**src/rtl/cpu_clock_ctrl.sv**
```systemverilog
// Run/halt/single-step clock-enable generator for the LC-3b pipeline.
// Divides clk by a programmable ratio and gates the resulting cpu_ce pulses through a debug FSM.
module cpu_clock_ctrl #(
    parameter int DIV_WIDTH   = 16,
    parameter int DEFAULT_DIV = 2,
    parameter int CNT_WIDTH   = 32
) (
    input  logic                 clk,
    input  logic                 rst,
    input  logic                 div_load,
    input  logic [DIV_WIDTH-1:0] div_value,
    input  logic                 run,
    input  logic                 halt,
    input  logic                 step_req,
    output logic                 cpu_ce,
    output logic                 busy,
    output logic [CNT_WIDTH-1:0] ce_count
);

    typedef enum logic [1:0] {HALTED, RUNNING, STEPPING} state_e;

    localparam logic [DIV_WIDTH-1:0] DIV_RST = (DEFAULT_DIV == 0) ? DIV_WIDTH'(1) : DIV_WIDTH'(DEFAULT_DIV);

    state_e                 state_q, state_d;
    logic [DIV_WIDTH-1:0]   div_q, div_d;
    logic [DIV_WIDTH-1:0]   cnt_q, cnt_d;
    logic [CNT_WIDTH-1:0]   ce_count_q, ce_count_d;
    logic                   step_q;

    logic [DIV_WIDTH-1:0]   div_eff;
    logic [DIV_WIDTH-1:0]   cnt_inc;
    logic                   cnt_last;
    logic                   step_edge;

    assign div_eff   = (div_q == '0) ? DIV_WIDTH'(1) : div_q;
    assign cnt_last  = (cnt_q == div_eff - DIV_WIDTH'(1));
    assign cnt_inc   = cnt_last ? '0 : cnt_q + DIV_WIDTH'(1);
    assign step_edge = step_req & ~step_q;

    // Register-decoded only, so the pipeline never sees a combinational input path.
    assign cpu_ce   = (state_q != HALTED) && cnt_last;
    assign busy     = (state_q != HALTED);
    assign ce_count = ce_count_q;

    always_comb begin
        state_d    = state_q;
        cnt_d      = cnt_q;
        div_d      = div_q;
        ce_count_d = ce_count_q + {{(CNT_WIDTH-1){1'b0}}, cpu_ce};

        case (state_q)
            HALTED: begin
                cnt_d = '0;
                if (!halt) begin
                    if (run)            state_d = RUNNING;
                    else if (step_edge) state_d = STEPPING;
                end
            end
            RUNNING: begin
                if (halt) begin
                    state_d = HALTED;
                    cnt_d   = '0;
                end else begin
                    cnt_d = cnt_inc;
                end
            end
            STEPPING: begin
                // Leaving on the pulse cycle guarantees exactly one pulse per step.
                if (halt || cpu_ce) begin
                    state_d = HALTED;
                    cnt_d   = '0;
                end else begin
                    cnt_d = cnt_inc;
                end
            end
            default: begin
                state_d = HALTED;
                cnt_d   = '0;
            end
        endcase

        if (div_load) begin
            div_d = div_value;
            cnt_d = '0;
        end
    end

    always_ff @(posedge clk) begin
        if (rst) begin
            state_q    <= HALTED;
            div_q      <= DIV_RST;
            cnt_q      <= '0;
            step_q     <= 1'b0;
            ce_count_q <= '0;
        end else begin
            state_q    <= state_d;
            div_q      <= div_d;
            cnt_q      <= cnt_d;
            step_q     <= step_req;
            ce_count_q <= ce_count_d;
        end
    end

endmodule

```
**config.mk**
```make
export PLATFORM = ihp-sg13g2
export DESIGN_NAME = cpu_clock_ctrl
export DESIGN_NICKNAME = d
export VERILOG_FILES = /design/src/rtl/cpu_clock_ctrl.sv
export SDC_FILE = /design/constraint.sdc
export NUM_CORES = 1
export LEC_CHECK = 0
export ABC_CLOCK_PERIOD_IN_PS = 2000
export BUFFER_PORTS_ARGS = -buffer_cell sg13g2_buf_2
export CAP_MARGIN = 25
export CORE_MARGIN = 18
export CORE_UTILIZATION = 40
export DETAILED_ROUTE_END_ITERATION = 8
export SETUP_SLACK_MARGIN = 0.15
export SYNTH_ARGS = -nofsm -noshare
export SYNTH_HDL_FRONTEND = slang
export SYNTH_SLANG_ARGS = --single-unit
```
**constraint.sdc**
```tcl
create_clock -name clk -period 2 [get_ports clk]
set_input_delay 0.2 -clock clk [delete_from_list [all_inputs] [get_ports clk]]
set_output_delay 0.2 -clock clk [all_outputs]
set_load 0.01 [all_outputs]
```
# ---- Yosys cells after proc, flatten, opt, wreduce, memory -nomap -nowiden
# Cells that the tools add are included.
dict set report totals {
  elab_cells 35
  regBits 67
  out_inout_bits 34
  inputBits 22
}
dict set report classes {
  n_bitwise 2
  n_mux 11
  reduce_logical 7
  eq_ne 7
  n_addsub 3
}
# cell count
set op_table {}
lappend op_table {{2-to-1 mux 16 bit} 4}
lappend op_table {{adder 32 x 1 -> 32 bit} 1}
lappend op_table {{one-hot mux 16 bit (2 select lines)} 1}
lappend op_table {{adder 16 x 1 -> 16 bit (second input constant)} 1}
lappend op_table {{== test 16 bit} 1}
lappend op_table {{zero test 16 bit} 1}
lappend op_table {{subtractor 16 x 1 -> 16 bit (second input constant)} 1}
lappend op_table {{2-to-1 mux 2 bit} 5}
lappend op_table {{!= test 2 bit (second input constant)} 3}
lappend op_table {{one-hot mux 2 bit (3 select lines)} 1}
lappend op_table {{AND reduction 4 bit} 1}
lappend op_table {{!= test 3 bit (second input constant)} 1}
lappend op_table {{== test 2 x 1 -> 1 bit (second input constant)} 1}
lappend op_table {{== test 2 bit (second input constant)} 1}
lappend op_table {{zero test 2 bit} 1}
lappend op_table {{nonzero test 2 bit} 1}
lappend op_table {{OR reduction 2 bit} 1}
lappend op_table {{bitwise AND 1 bit} 1}
lappend op_table {{logical AND 1 bit} 1}
lappend op_table {{logical OR 1 bit} 1}
lappend op_table {{NOT 1 bit} 1}

# ---- Logic depth before layout (Yosys ltp)
# Gate-level depths: netlist (run 1).
dict set report logic_depth {
  word_depth 8
  ltp_mapped 14
}

# ---- Least setup slack after synthesis (run 1)
# No wires, ideal clock.
dict set report synth_timing {
  kind {flip-flop to flip-flop}
  start {register div_q[7]}
  end {register ce_count_q[21] (netlist: ce_count[21])}
  setup_slack_ns 0.145
  arrival_ns 1.730
  stages_incl_launch_ff 13
  n_path_buf 4
  setup_time_ns 0.126
  required_time_ns 1.874
  cell_sequence {dfrbpq_1 -> buf_8 -> nor4_2 -> and4_1 -> buf_2 -> mux2_1 -> a221oi_1 -> and4_1 -> buf_2 -> nand4_1 -> buf_4 -> or3_1 -> a21oi_2}
}
dict set report synth_between {
  elab_chain_cells 6
}
# item line
set synth_lines {}
lappend synth_lines {{from (decl)} 25} ;# logic [DIV_WIDTH-1:0] div_q, div_d;
lappend synth_lines {{from (signal assigned)} 97} ;# div_q <= div_d;
lappend synth_lines {{zero test 16 bit} 35} ;# assign div_eff = (div_q == '0) ? DIV_WIDTH'(1) : div_q;
lappend synth_lines {{2-to-1 mux 16 bit *} 35}
lappend synth_lines {{subtractor 16 x 1 -> 16 bit *} 36} ;# assign cnt_last = (cnt_q == div_eff - DIV_WIDTH'(1));
lappend synth_lines {{== test 16 bit *} 36}
lappend synth_lines {{logical AND 1 bit *} 41} ;# assign cpu_ce = (state_q != HALTED) && cnt_last;
lappend synth_lines {{adder 32 x 1 -> 32 bit *} 49} ;# ce_count_d = ce_count_q + {{(CNT_WIDTH-1){1'b0}}, cpu_ce};
lappend synth_lines {{to (signal assigned)} 100} ;# ce_count_q <= ce_count_d;
lappend synth_lines {{to (decl)} 27} ;# logic [CNT_WIDTH-1:0] ce_count_q, ce_count_d;
# Every way passes the cells marked *; elsewhere a longest branch is shown, timed or not.
# A chain may end at the register's enable or synchronous reset.

# ---- Final worst setup path (run 1)
dict set report layout_timing {
  start {register div_q[7]}
  end {output cpu_ce}
}
dict set report layout_between {
  elab_chain_cells 5
}
# item line
set layout_lines {}
lappend layout_lines {{zero test 16 bit} 35}
lappend layout_lines {{2-to-1 mux 16 bit *} 35}
lappend layout_lines {{subtractor 16 x 1 -> 16 bit *} 36}
lappend layout_lines {{== test 16 bit *} 36}
lappend layout_lines {{logical AND 1 bit *} 41}
lappend layout_lines {{to (decl)} 15} ;# output logic cpu_ce,
# Marked as above.

==> summary.txt, run 1 <==
drt drc - 0
Max Fclk - 0.4803 GHz
Root Buffer - buf_4
DR vias/cell - 5.648
Final Cycle Share - 104.1%
TritonCTS Buffers - 17
most frequent cells after synthesis - 67 x dfrbpq_1, 37 x a21oi_1, 37 x nand2_1
final setup violation count - 25
Core Rows - 36
slowest CP cell - and4_2
starting density of the core - 40.58%
VDD IR max - 3970 µV
Ys Warns - 1
count of non-filler cells in the finished layout - 687
Nets - 698
Final Worst Setup Slack - -0.08205 ns
clk buf depth - 2
Req. time, crit path - 1.80 ns
core footprint - 0.01868 mm²
Die ar. - 0.03016 mm²
wire per inst - 21.64 µm
RSZ-0062 raised after global routing - true
vias post-DR - 3880
Seq cells post-synth - 67
Pins Over Slew Limit - 0
failing checks - fanout limit, setup timing
largest net degree at the start of global routing - 17
Total Wirelength - 14860 µm
Overall Global Routing Usage - 6.637%
Pre-Repair DR Iteration Count - 4
max-fanout violation count - 1
die width - 173.7 µm
pwr dens - 321.4 mW/mm²
vias in the first global route - 3824
CTS sink cnt - 67
Synth Cell Area - 0.007581 mm²
Detail Placement HPWL - 10870 µm
CP peak stage delay - 0.23 ns
Filler cells - 1110
Clock transition at path regs - 0.03 ns
leakage power - 610.6 nW
crit-path most repeated cell - buf_2
Mapped Cells - 490
final clock skew - 0.008689 ns
DRT iter0 DRCs - 191
Hold Vio Cnt, Final - 0
synth-to-layout area growth - 26.83%
worst slack at placement - 0.03176 ns
Worst Setup Path Type - reg2out
Setup TNS - -0.8167 ns
outcome - finished with violations
Worst Hold Class - in2reg
Area contributors post-synth - dfrbpq_1 43%, a21oi_1 4.4%, o21ai_1 3.8%, nand2_1 3.5%, nor2_1 3.4%
relative slew slack - 87.11%
Buf/Inv on CP - 3
H-tree Lvls - 4
Ports - 56
Max-Cap Viols - 0
Crit path arrival time - 1.88 ns
final antenna-violating net count - 0
sequential area share after synthesis - 43.30%
CP Max Fanout - 2
initial antenna violation count - 0
Tmin final - 2.082 ns
syn_area_per_cell - 15.47 µm²
Reg area - 0.003304 mm²
CP Capture Type - primary output
cell with the most instances after synthesis - dfrbpq_1
top cell type's share of synthesized area - 43.30%
cell family with most CP delay - simple AND/OR/NAND/NOR gates
Worst-Margin Slew - 0.3233 ns
CP Launch Type - flip-flop
Overflow after GRT - 0
TritonCTS clock tree - built
first-pass GRT wire length - 23560 µm
Total Power - 3.090 mW
DP Cell Count - 613
die height - 173.7 µm
I/O Buffers - 55
share of layout cells above drive strength 1 - 22.56%
Netlist cell types - 33
largest area contributor in the netlist - dfrbpq_1
Final Wtd Congestion - 0.5026
critical path, cell by cell - nor4_2 -> buf_2 -> nand4_1 -> a21o_1 -> a221oi_1 -> and4_2 -> nand3_1 -> buf_2 -> nor2b_2 -> buf_2
Main synth FF type - dfrbpq_1
multi-input logic area - 0.003868 mm²
number of diodes - 0
tap cell count - 0
Worst-Skew Late Latency - 0.34 ns
-- layout make-up --
| type | instances | area share, % |
|---|---|---|
| repair buffers | 143 | 14.34 |
| clock inverters | 13 | 0.7360 |
| inverters | 21 | 1.189 |
| clock buffers | 17 | 4.076 |
| flip-flops and latches | 67 | 34.36 |
| multi-input cells | 359 | 40.23 |
| tie cells | 67 | 5.058 |
-- power by group --
group | internal [mW] | switching, mW
clock network | 0.622 | 0.402
registers | 1.84 | 0.0169
logic | 0.0989 | 0.114
total | 2.56 | 0.533
-- metal layers --
layer   vias to the layer above  wire [µm]  GRT usage (%)
Metal1                     2061          -              -
Metal2                     1738       8124          16.73
Metal3                       79       6360          10.55
Metal4                        2        356              0
Metal5                        -         22              0
-- layout by cell type (no fill, tap or decap), types with 12 or more instances in the layout --
| cell | instances |
|---|---|
| buf_2 | 69 |
| xnor2_1 | 17 |
| or3_1 | 15 |
| a21oi_1 | 31 |
| nand4_1 | 17 |
| nand3_1 | 18 |
| tiehi | 67 |
| buf_8 | 25 |
| xor2_1 | 12 |
| nand2b_1 | 20 |
| o21ai_1 | 32 |
| nor3_1 | 16 |
| buf_1 | 60 |
| dfrbpq_1 | 55 |
| dfrbpq_2 | 12 |
| a21oi_2 | 15 |
| nor2_1 | 22 |
| nor2_2 | 14 |
| inv_1 | 34 |
| nand2_1 | 37 |
| or2_1 | 12 |
-- worst paths after layout --
path / to / depth (start not counted) / from / slack (ns)
setup reg to reg: ce_count[31]$_SDFF_PP0_ / 13 / div_q[7]$_SDFFE_PP0P_ / -0.07
setup / recovery: cpu_ce / 10 / div_q[7]$_SDFFE_PP0P_ / -0.08
hold / removal: step_q$_SDFF_PP0_ / 2 / step_req / 0.04
hold reg to reg: ce_count[1]$_SDFF_PP0_ / 2 / ce_count[1]$_SDFF_PP0_ / 0.33
-- cell families (layout without fill, tap and decap cells) --
logic type      Yosys count  in the layout  synth area share, %
flops                    67             67                43.30
buf+inv                  63            194                7.492
mux                       8              8                1.915
other cells               1             67              0.09574
simple gates            229            229                29.13
compound gates           93             93                12.52
xor+xnor                 29             29                5.553
-- worst register-to-register path, stage delays in order (launching register included) --
cell	delay [ns]
dfrbpq_1	0.18
nor4_2	0.16
buf_2	0.11
nand4_1	0.14
a21o_1	0.16
a221oi_1	0.19
buf_1	0.11
buf_1	0.06
buf_1	0.06
and4_1	0.14
nand4_1	0.15
buf_2	0.14
or4_1	0.21
mux2_1	0.13
-- metrics by stage --
stage                     util (%)  cell area [µm²]  hold slack [ns]
after floorplan                  -             8063           0.2601
after global placement       45.39             8479           0.3145
after detailed placement     45.39             8479           0.3216
after CTS                    50.12             9362         0.006437
after global routing         51.47             9615          0.01085
final                        51.47             9615          0.04451
-- registers in the layout, indices dropped and copies added (netlist names) --
register / flops
ce_count: 32
cnt_q: 16
div_q: 16
state_q: 2
step_q: 1
-- repair_timing --
action	4_1_cts	5_1_grt
gates resized for setup	41	32
endpoints found under the hold margin	0	1
setup buffers	32	11
endpoints found under the setup margin	28	50
pin swaps	38	36
hold buffers	0	1
No activity file was read; power rests on OpenSTA's default activity.
==> inputs of run 2 (changes only) <==
--- a/config.mk
+++ b/config.mk
@@ -13,2 +13,3 @@
 export DETAILED_ROUTE_END_ITERATION = 8
+export HOLD_SLACK_MARGIN = 0.08
 export SETUP_SLACK_MARGIN = 0.15
--- a/constraint.sdc
+++ b/constraint.sdc
@@ -3,2 +3,2 @@
 set_output_delay 0.2 -clock clk [all_outputs]
-set_load 0.01 [all_outputs]
+set_load 0.005 [all_outputs]
==> run 2 against run 1 <==
The flow still finishes with violations (fanout limit, setup timing); non-clock buffer count is 7 higher; clock skew down 0.0016 ns; critical path depth grew 7; register-to-register slack got worse by 0.06 ns; final cell count increased by 1.0%; global-route usage increased by 0.23 points; worst setup slack worse by 0.051 ns; hold slack gained 0.078 ns; design area increased by 0.45%; power is 0.53% higher; highest routed layer is now Metal4.
==> summary.txt, run 2 (synthesized netlist as in run 1, its figures left out) <==
outcome - finished with violations
failing checks - fanout limit, setup timing
Final Cycle Share - 106.7%
Pins Over Slew Limit - 0
DRT iter0 DRCs - 247
die width - 173.7 µm
clk buf depth - 2
Overflow after GRT - 0
Hold Crit Endpoint - div_q[1]$_SDFFE_PP1P_
TritonCTS clock tree - built
Overall Global Routing Usage - 6.863%
tap cell count - 0
max FFs per register - 32
pwr dens - 321.7 mW/mm²
Max-Cap Viols - 0
Worst-Skew Late Latency - 0.34 ns
utilization after layout - 51.70%
worst slack at placement - -0.09268 ns
TritonCTS Buffers - 17
Total Wirelength - 14820 µm
Worst Hold Class - in2reg
die height - 173.7 µm
vias in the first global route - 3891
Crit path arrival time - 2.36 ns
initial antenna violation count - 0
most frequent cells in the layout - 67 x tiehi, 66 x buf_2, 59 x dfrbpq_1
Die ar. - 0.03016 mm²
number of diodes - 0
CP Max Fanout - 6
Core Rows - 36
synth-to-layout area growth - 27.41%
Req. time, crit path - 2.22 ns
Final Wtd Congestion - 0.4992
wire per inst - 21.35 µm
Filler cells - 1093
CP Capture Type - flip-flop
H-tree Lvls - 4
Ports - 56
I/O Buffers - 55
max-fanout violation count - 1
Root Buffer - buf_4
CTS sink cnt - 67
RR Endpoint - cnt_q[3]$_SDFF_PP0_
relative slew slack - 88.98%
share of layout cells above drive strength 1 - 19.16%
CP Launch Type - flip-flop
Nets - 705
drt drc - 0
core footprint - 0.01868 mm²
first-pass GRT wire length - 24080 µm
final clock skew - 0.007108 ns
starting density of the core - 40.58%
Clock transition at path regs - 0.03 ns
Hold Vio Cnt, Final - 0
VDD IR max - 6967 µV
register-to-register setup slack - -0.13 ns
Hold Path Stages - 3
RSZ-0062 raised after global routing - true
vias post-DR - 3883
Pre-Repair DR Iteration Count - 4
Detail Placement HPWL - 10900 µm
final setup violation count - 18
worst reg2reg path depth - 17
largest net degree at the start of global routing - 17
Tmin final - 2.133 ns
Max Fclk - 0.4688 GHz
Worst Setup Path Type - reg2reg
leakage power - 609.1 nW
Final Worst Setup Slack - -0.1332 ns
final antenna-violating net count - 0
commonest non-fill, non-tap cell in the layout - tiehi
Reg-to-Reg Start - div_q[7]$_SDFFE_PP0P_
worst hold start - div_value[1]
DR vias/cell - 5.595
Worst-Margin Slew - 0.2764 ns
==> run 2: changes by cell type in the layout (fill, tap and decap cells not counted), moves of 3 or more <==
cell and change:
buf_8 -3, buf_1 -4, dfrbpq_1 +4, a21oi_1 +6, dfrbpq_2 -4, a21oi_2 -6
buf_2 -3, dlygate4sd3_1 +17, nor2_1 +6, nor2_2 -6
==> run 2: worst max path at each step <==
stage	start	endpoint	slack [ns]
2_1_floorplan	div_q[7]$_SDFFE_PP0P_	ce_count[21]$_SDFF_PP0_	0.16
3_3_place_gp	div_q[1]$_SDFFE_PP1P_	ce_count[31]$_SDFF_PP0_	-0.05
3_5_place_dp	div_q[1]$_SDFFE_PP1P_	ce_count[31]$_SDFF_PP0_	-0.09
4_1_cts	div_q[10]$_SDFFE_PP0P_	cpu_ce	-0.07
5_1_grt	div_q[7]$_SDFFE_PP0P_	cnt_q[2]$_SDFF_PP0_	-0.27
6_report	div_q[7]$_SDFFE_PP0P_	cnt_q[3]$_SDFF_PP0_	-0.13
==> run 2: report_power, final <==
| part | switching (mW) | internal, mW |
|---|---|---|
| clock network | 0.409 | 0.623 |
| logic | 0.112 | 0.110 |
| registers | 0.0171 | 1.84 |
| total | 0.538 | 2.57 |
==> run 2: timing repair <==
action | in CTS | in global routing
hold buffers | 18 | 0
setup endpoints to repair | 46 | 50
pin swaps | 23 | 13
gates cloned | 0 | 0
resized for setup | 32 | 15
endpoints found under the hold margin | 18 | 0
setup buffers | 30 | 5
==> run 2: worst max-delay path, stage by stage, from the launching register on <==
cell      delay [ns]
dfrbpq_1        0.18
nor4_2          0.18
and4_2          0.25
buf_2           0.10
a22oi_1         0.08
a221oi_1        0.18
and4_2          0.22
nand3_1         0.13
buf_1           0.11
buf_1           0.07
buf_1           0.06
buf_1           0.07
buf_1           0.06
buf_1           0.07
nand3_1         0.04
buf_4           0.11
buf_8           0.08
nor2_2          0.03
==> run 2: metrics by stage <==
stage	hold slack, ns	cells	power, mW	cell area (µm²)	setup TNS (ns)
6_report	0.1224	694	3.107	9658	-2.281
5_1_grt	0.09778	694	3.221	9658	-6.687
4_1_cts	0.1068	689	3.121	9526	-0.2770
3_5_place_dp	0.3225	611	2.036	8430	-0.6686
3_3_place_gp	0.3177	611	2.032	8430	-0.1031
2_1_floorplan	0.2601	556	2.000	8060	0
==> run 2: cell type report <==
type | count | area [µm²] | share of cell area (%)
Inverter | 21 | 114.3 | 1.184
Tie cell | 67 | 486.3 | 5.035
Sequential cell | 67 | 3297 | 34.13
Multi-Input combinational cell | 359 | 3799 | 39.34
Clock inverter | 13 | 70.76 | 0.7327
Clock buffer | 17 | 391.9 | 4.058
Timing Repair Buffer | 150 | 1499 | 15.52
==> run 2: per-layer routing <==
layer	track usage (%)	wire [µm]
Metal3	10.26	6203
Metal4	0.2091	605
Metal5	0	0
Metal2	17.95	8010
==> inputs of run 3 (changes only) <==
RECOVER_POWER = 100   (was unset)
==> run 3 against run 2 <==
The run still ends with fanout limit, setup timing unresolved; maximum frequency hardly changed; power shrank 0.17%; die area is the same; non-clock buffer count did not move; flip-flop and latch count is the same; routed wire length is 0.26% lower; hold slack got worse by 0.0051 ns; utilization is 0.36 points lower.
==> summary.txt, run 3 (synthesized netlist as in run 1, its figures left out) <==
final clock skew - 0.006486 ns
Nets - 705
max FFs per register - 32
Pins Over Slew Limit - 0
CTS sink cnt - 67
CP Max Fanout - 6
first-pass GRT wire length - 24080 µm
clk buf depth - 2
utilization after layout - 51.34%
VDD IR max - 7064 µV
Worst-Margin Slew - 0.2731 ns
number of diodes - 0
vias in the first global route - 3891
relative slew slack - 89.11%
Hold Vio Cnt, Final - 0
outcome - finished with violations
Final Worst Setup Slack - -0.1326 ns
Total Wirelength - 14780 µm
H-tree Lvls - 4
slowest CP cell - and4_2
tap cell count - 0
wire per inst - 21.30 µm
core footprint - 0.01868 mm²
CP Capture Type - flip-flop
DRT iter0 DRCs - 264
Clock transition at path regs - 0.03 ns
Final Wtd Congestion - 0.4992
Detail Placement HPWL - 10900 µm
Final Cell Area - 0.009591 mm²
Max-Cap Viols - 0
initial antenna violation count - 0
TritonCTS clock tree - built
Overflow after GRT - 0
I/O Buffers - 55
starting density of the core - 40.58%
final antenna-violating net count - 0
Worst Hold Class - in2reg
final setup violation count - 18
drt drc - 0
Ports - 56
Final Cycle Share - 106.6%
max-fanout violation count - 1
Root Buffer - buf_4
Crit path arrival time - 2.36 ns
cell family with most CP delay - simple AND/OR/NAND/NOR gates
CP peak stage delay - 0.25 ns
Worst Setup Path Type - reg2reg
largest net degree at the start of global routing - 17
RSZ-0062 raised after global routing - true
failing checks - fanout limit, setup timing
die width - 173.7 µm
synth-to-layout area growth - 26.52%
Max Fclk - 0.4689 GHz
pwr dens - 323.4 mW/mm²
crit-path most repeated cell - buf_1
Die ar. - 0.03016 mm²
leakage power - 608.2 nW
Req. time, crit path - 2.23 ns
Overall Global Routing Usage - 6.863%
commonest non-fill, non-tap cell in the layout - buf_1
CP Launch Type - flip-flop
most frequent cells in the layout - 92 x buf_1, 67 x tiehi, 60 x dfrbpq_1
vias post-DR - 3905
Core Rows - 36
die height - 173.7 µm
TritonCTS Buffers - 17
critical path, cell by cell - nor4_2 -> and4_2 -> buf_2 -> a22oi_1 -> a221oi_1 -> and4_2 -> nand3_1 -> buf_1 -> buf_1 -> buf_1 -> buf_1 -> buf_1 -> buf_1 -> nand3_1 -> buf_4 -> buf_8 -> nor2_1
DP Area - 0.008430 mm²
share of layout cells above drive strength 1 - 13.83%
DR vias/cell - 5.627
Worst-Skew Late Latency - 0.34 ns
Pre-Repair DR Iteration Count - 4
Buf/Inv on CP - 9
Tmin final - 2.133 ns
==> run 3: where the power goes <==
| group | internal (mW) | total, mW | switching (mW) |
|---|---|---|---|
| sequential | 1.83 | 1.85 | 0.0171 |
| clock | 0.623 | 1.03 | 0.405 |
| combinational | 0.109 | 0.221 | 0.112 |
==> run 3: layer usage <==
layer	GRT usage, %	wire length [µm]	share of wire, %	vias up
Metal5	0	2	0.014	-
Metal4	0.2091	687	4.6	2
Metal3	10.26	6197	42	112
Metal2	17.95	7895	53	1713
Metal1	-	-	-	2078
==> run 3: final cells by class <==
class / instances / area, µm²
Tie cell: 67 / 486.3
Multi-Input combinational cell: 359 / 3799
Timing Repair Buffer: 150 / 1433
Inverter: 21 / 114.3
Fill cell: 1111 / 9090
Sequential cell: 67 / 3295
Clock inverter: 13 / 70.76
Clock buffer: 17 / 391.9
==> run 3: metrics by stage <==
step                      instances  hold WS (ns)  TNS, ns  power, mW  setup WS, ns
after CTS                       689        0.1068  -0.2770      3.121      -0.07221
after detailed placement        611        0.3225  -0.6686      2.036      -0.09268
final                           694        0.1173   -2.256      3.101       -0.1326
after floorplan                 556        0.2601        0      2.000        0.1586
after global placement          611        0.3177  -0.1031      2.032      -0.05141
after global routing            694       0.09556   -6.722      3.220       -0.2707
==> run 3: worst min-delay path, cell delays in order <==
cell    delay [ns]
buf_2         0.05
mux2_1        0.08
or2_1         0.07
==> run 3: path summary, 6_finish.rpt <==
path | startpoint | end | slack, ns | cells after the start
worst min-delay path | div_value[1] | div_q[1]$_SDFFE_PP1P_ | 0.12 | 3
worst max register to register | div_q[7]$_SDFFE_PP0P_ | cnt_q[5]$_SDFF_PP0_ | -0.13 | 17
worst max-delay path | div_q[7]$_SDFFE_PP0P_ | cnt_q[5]$_SDFF_PP0_ | -0.13 | 17
worst min register to register | ce_count[7]$_SDFF_PP0_ | ce_count[7]$_SDFF_PP0_ | 0.33 | 2
==> run 3: timing repair <==
item                       in CTS  in global routing
setup buffers                  30                  5
hold buffers                   18                  0
resized for setup              32                 15
hold endpoints to repair       18                  0
pin swaps                      23                 13
setup endpoints to repair      46                 50
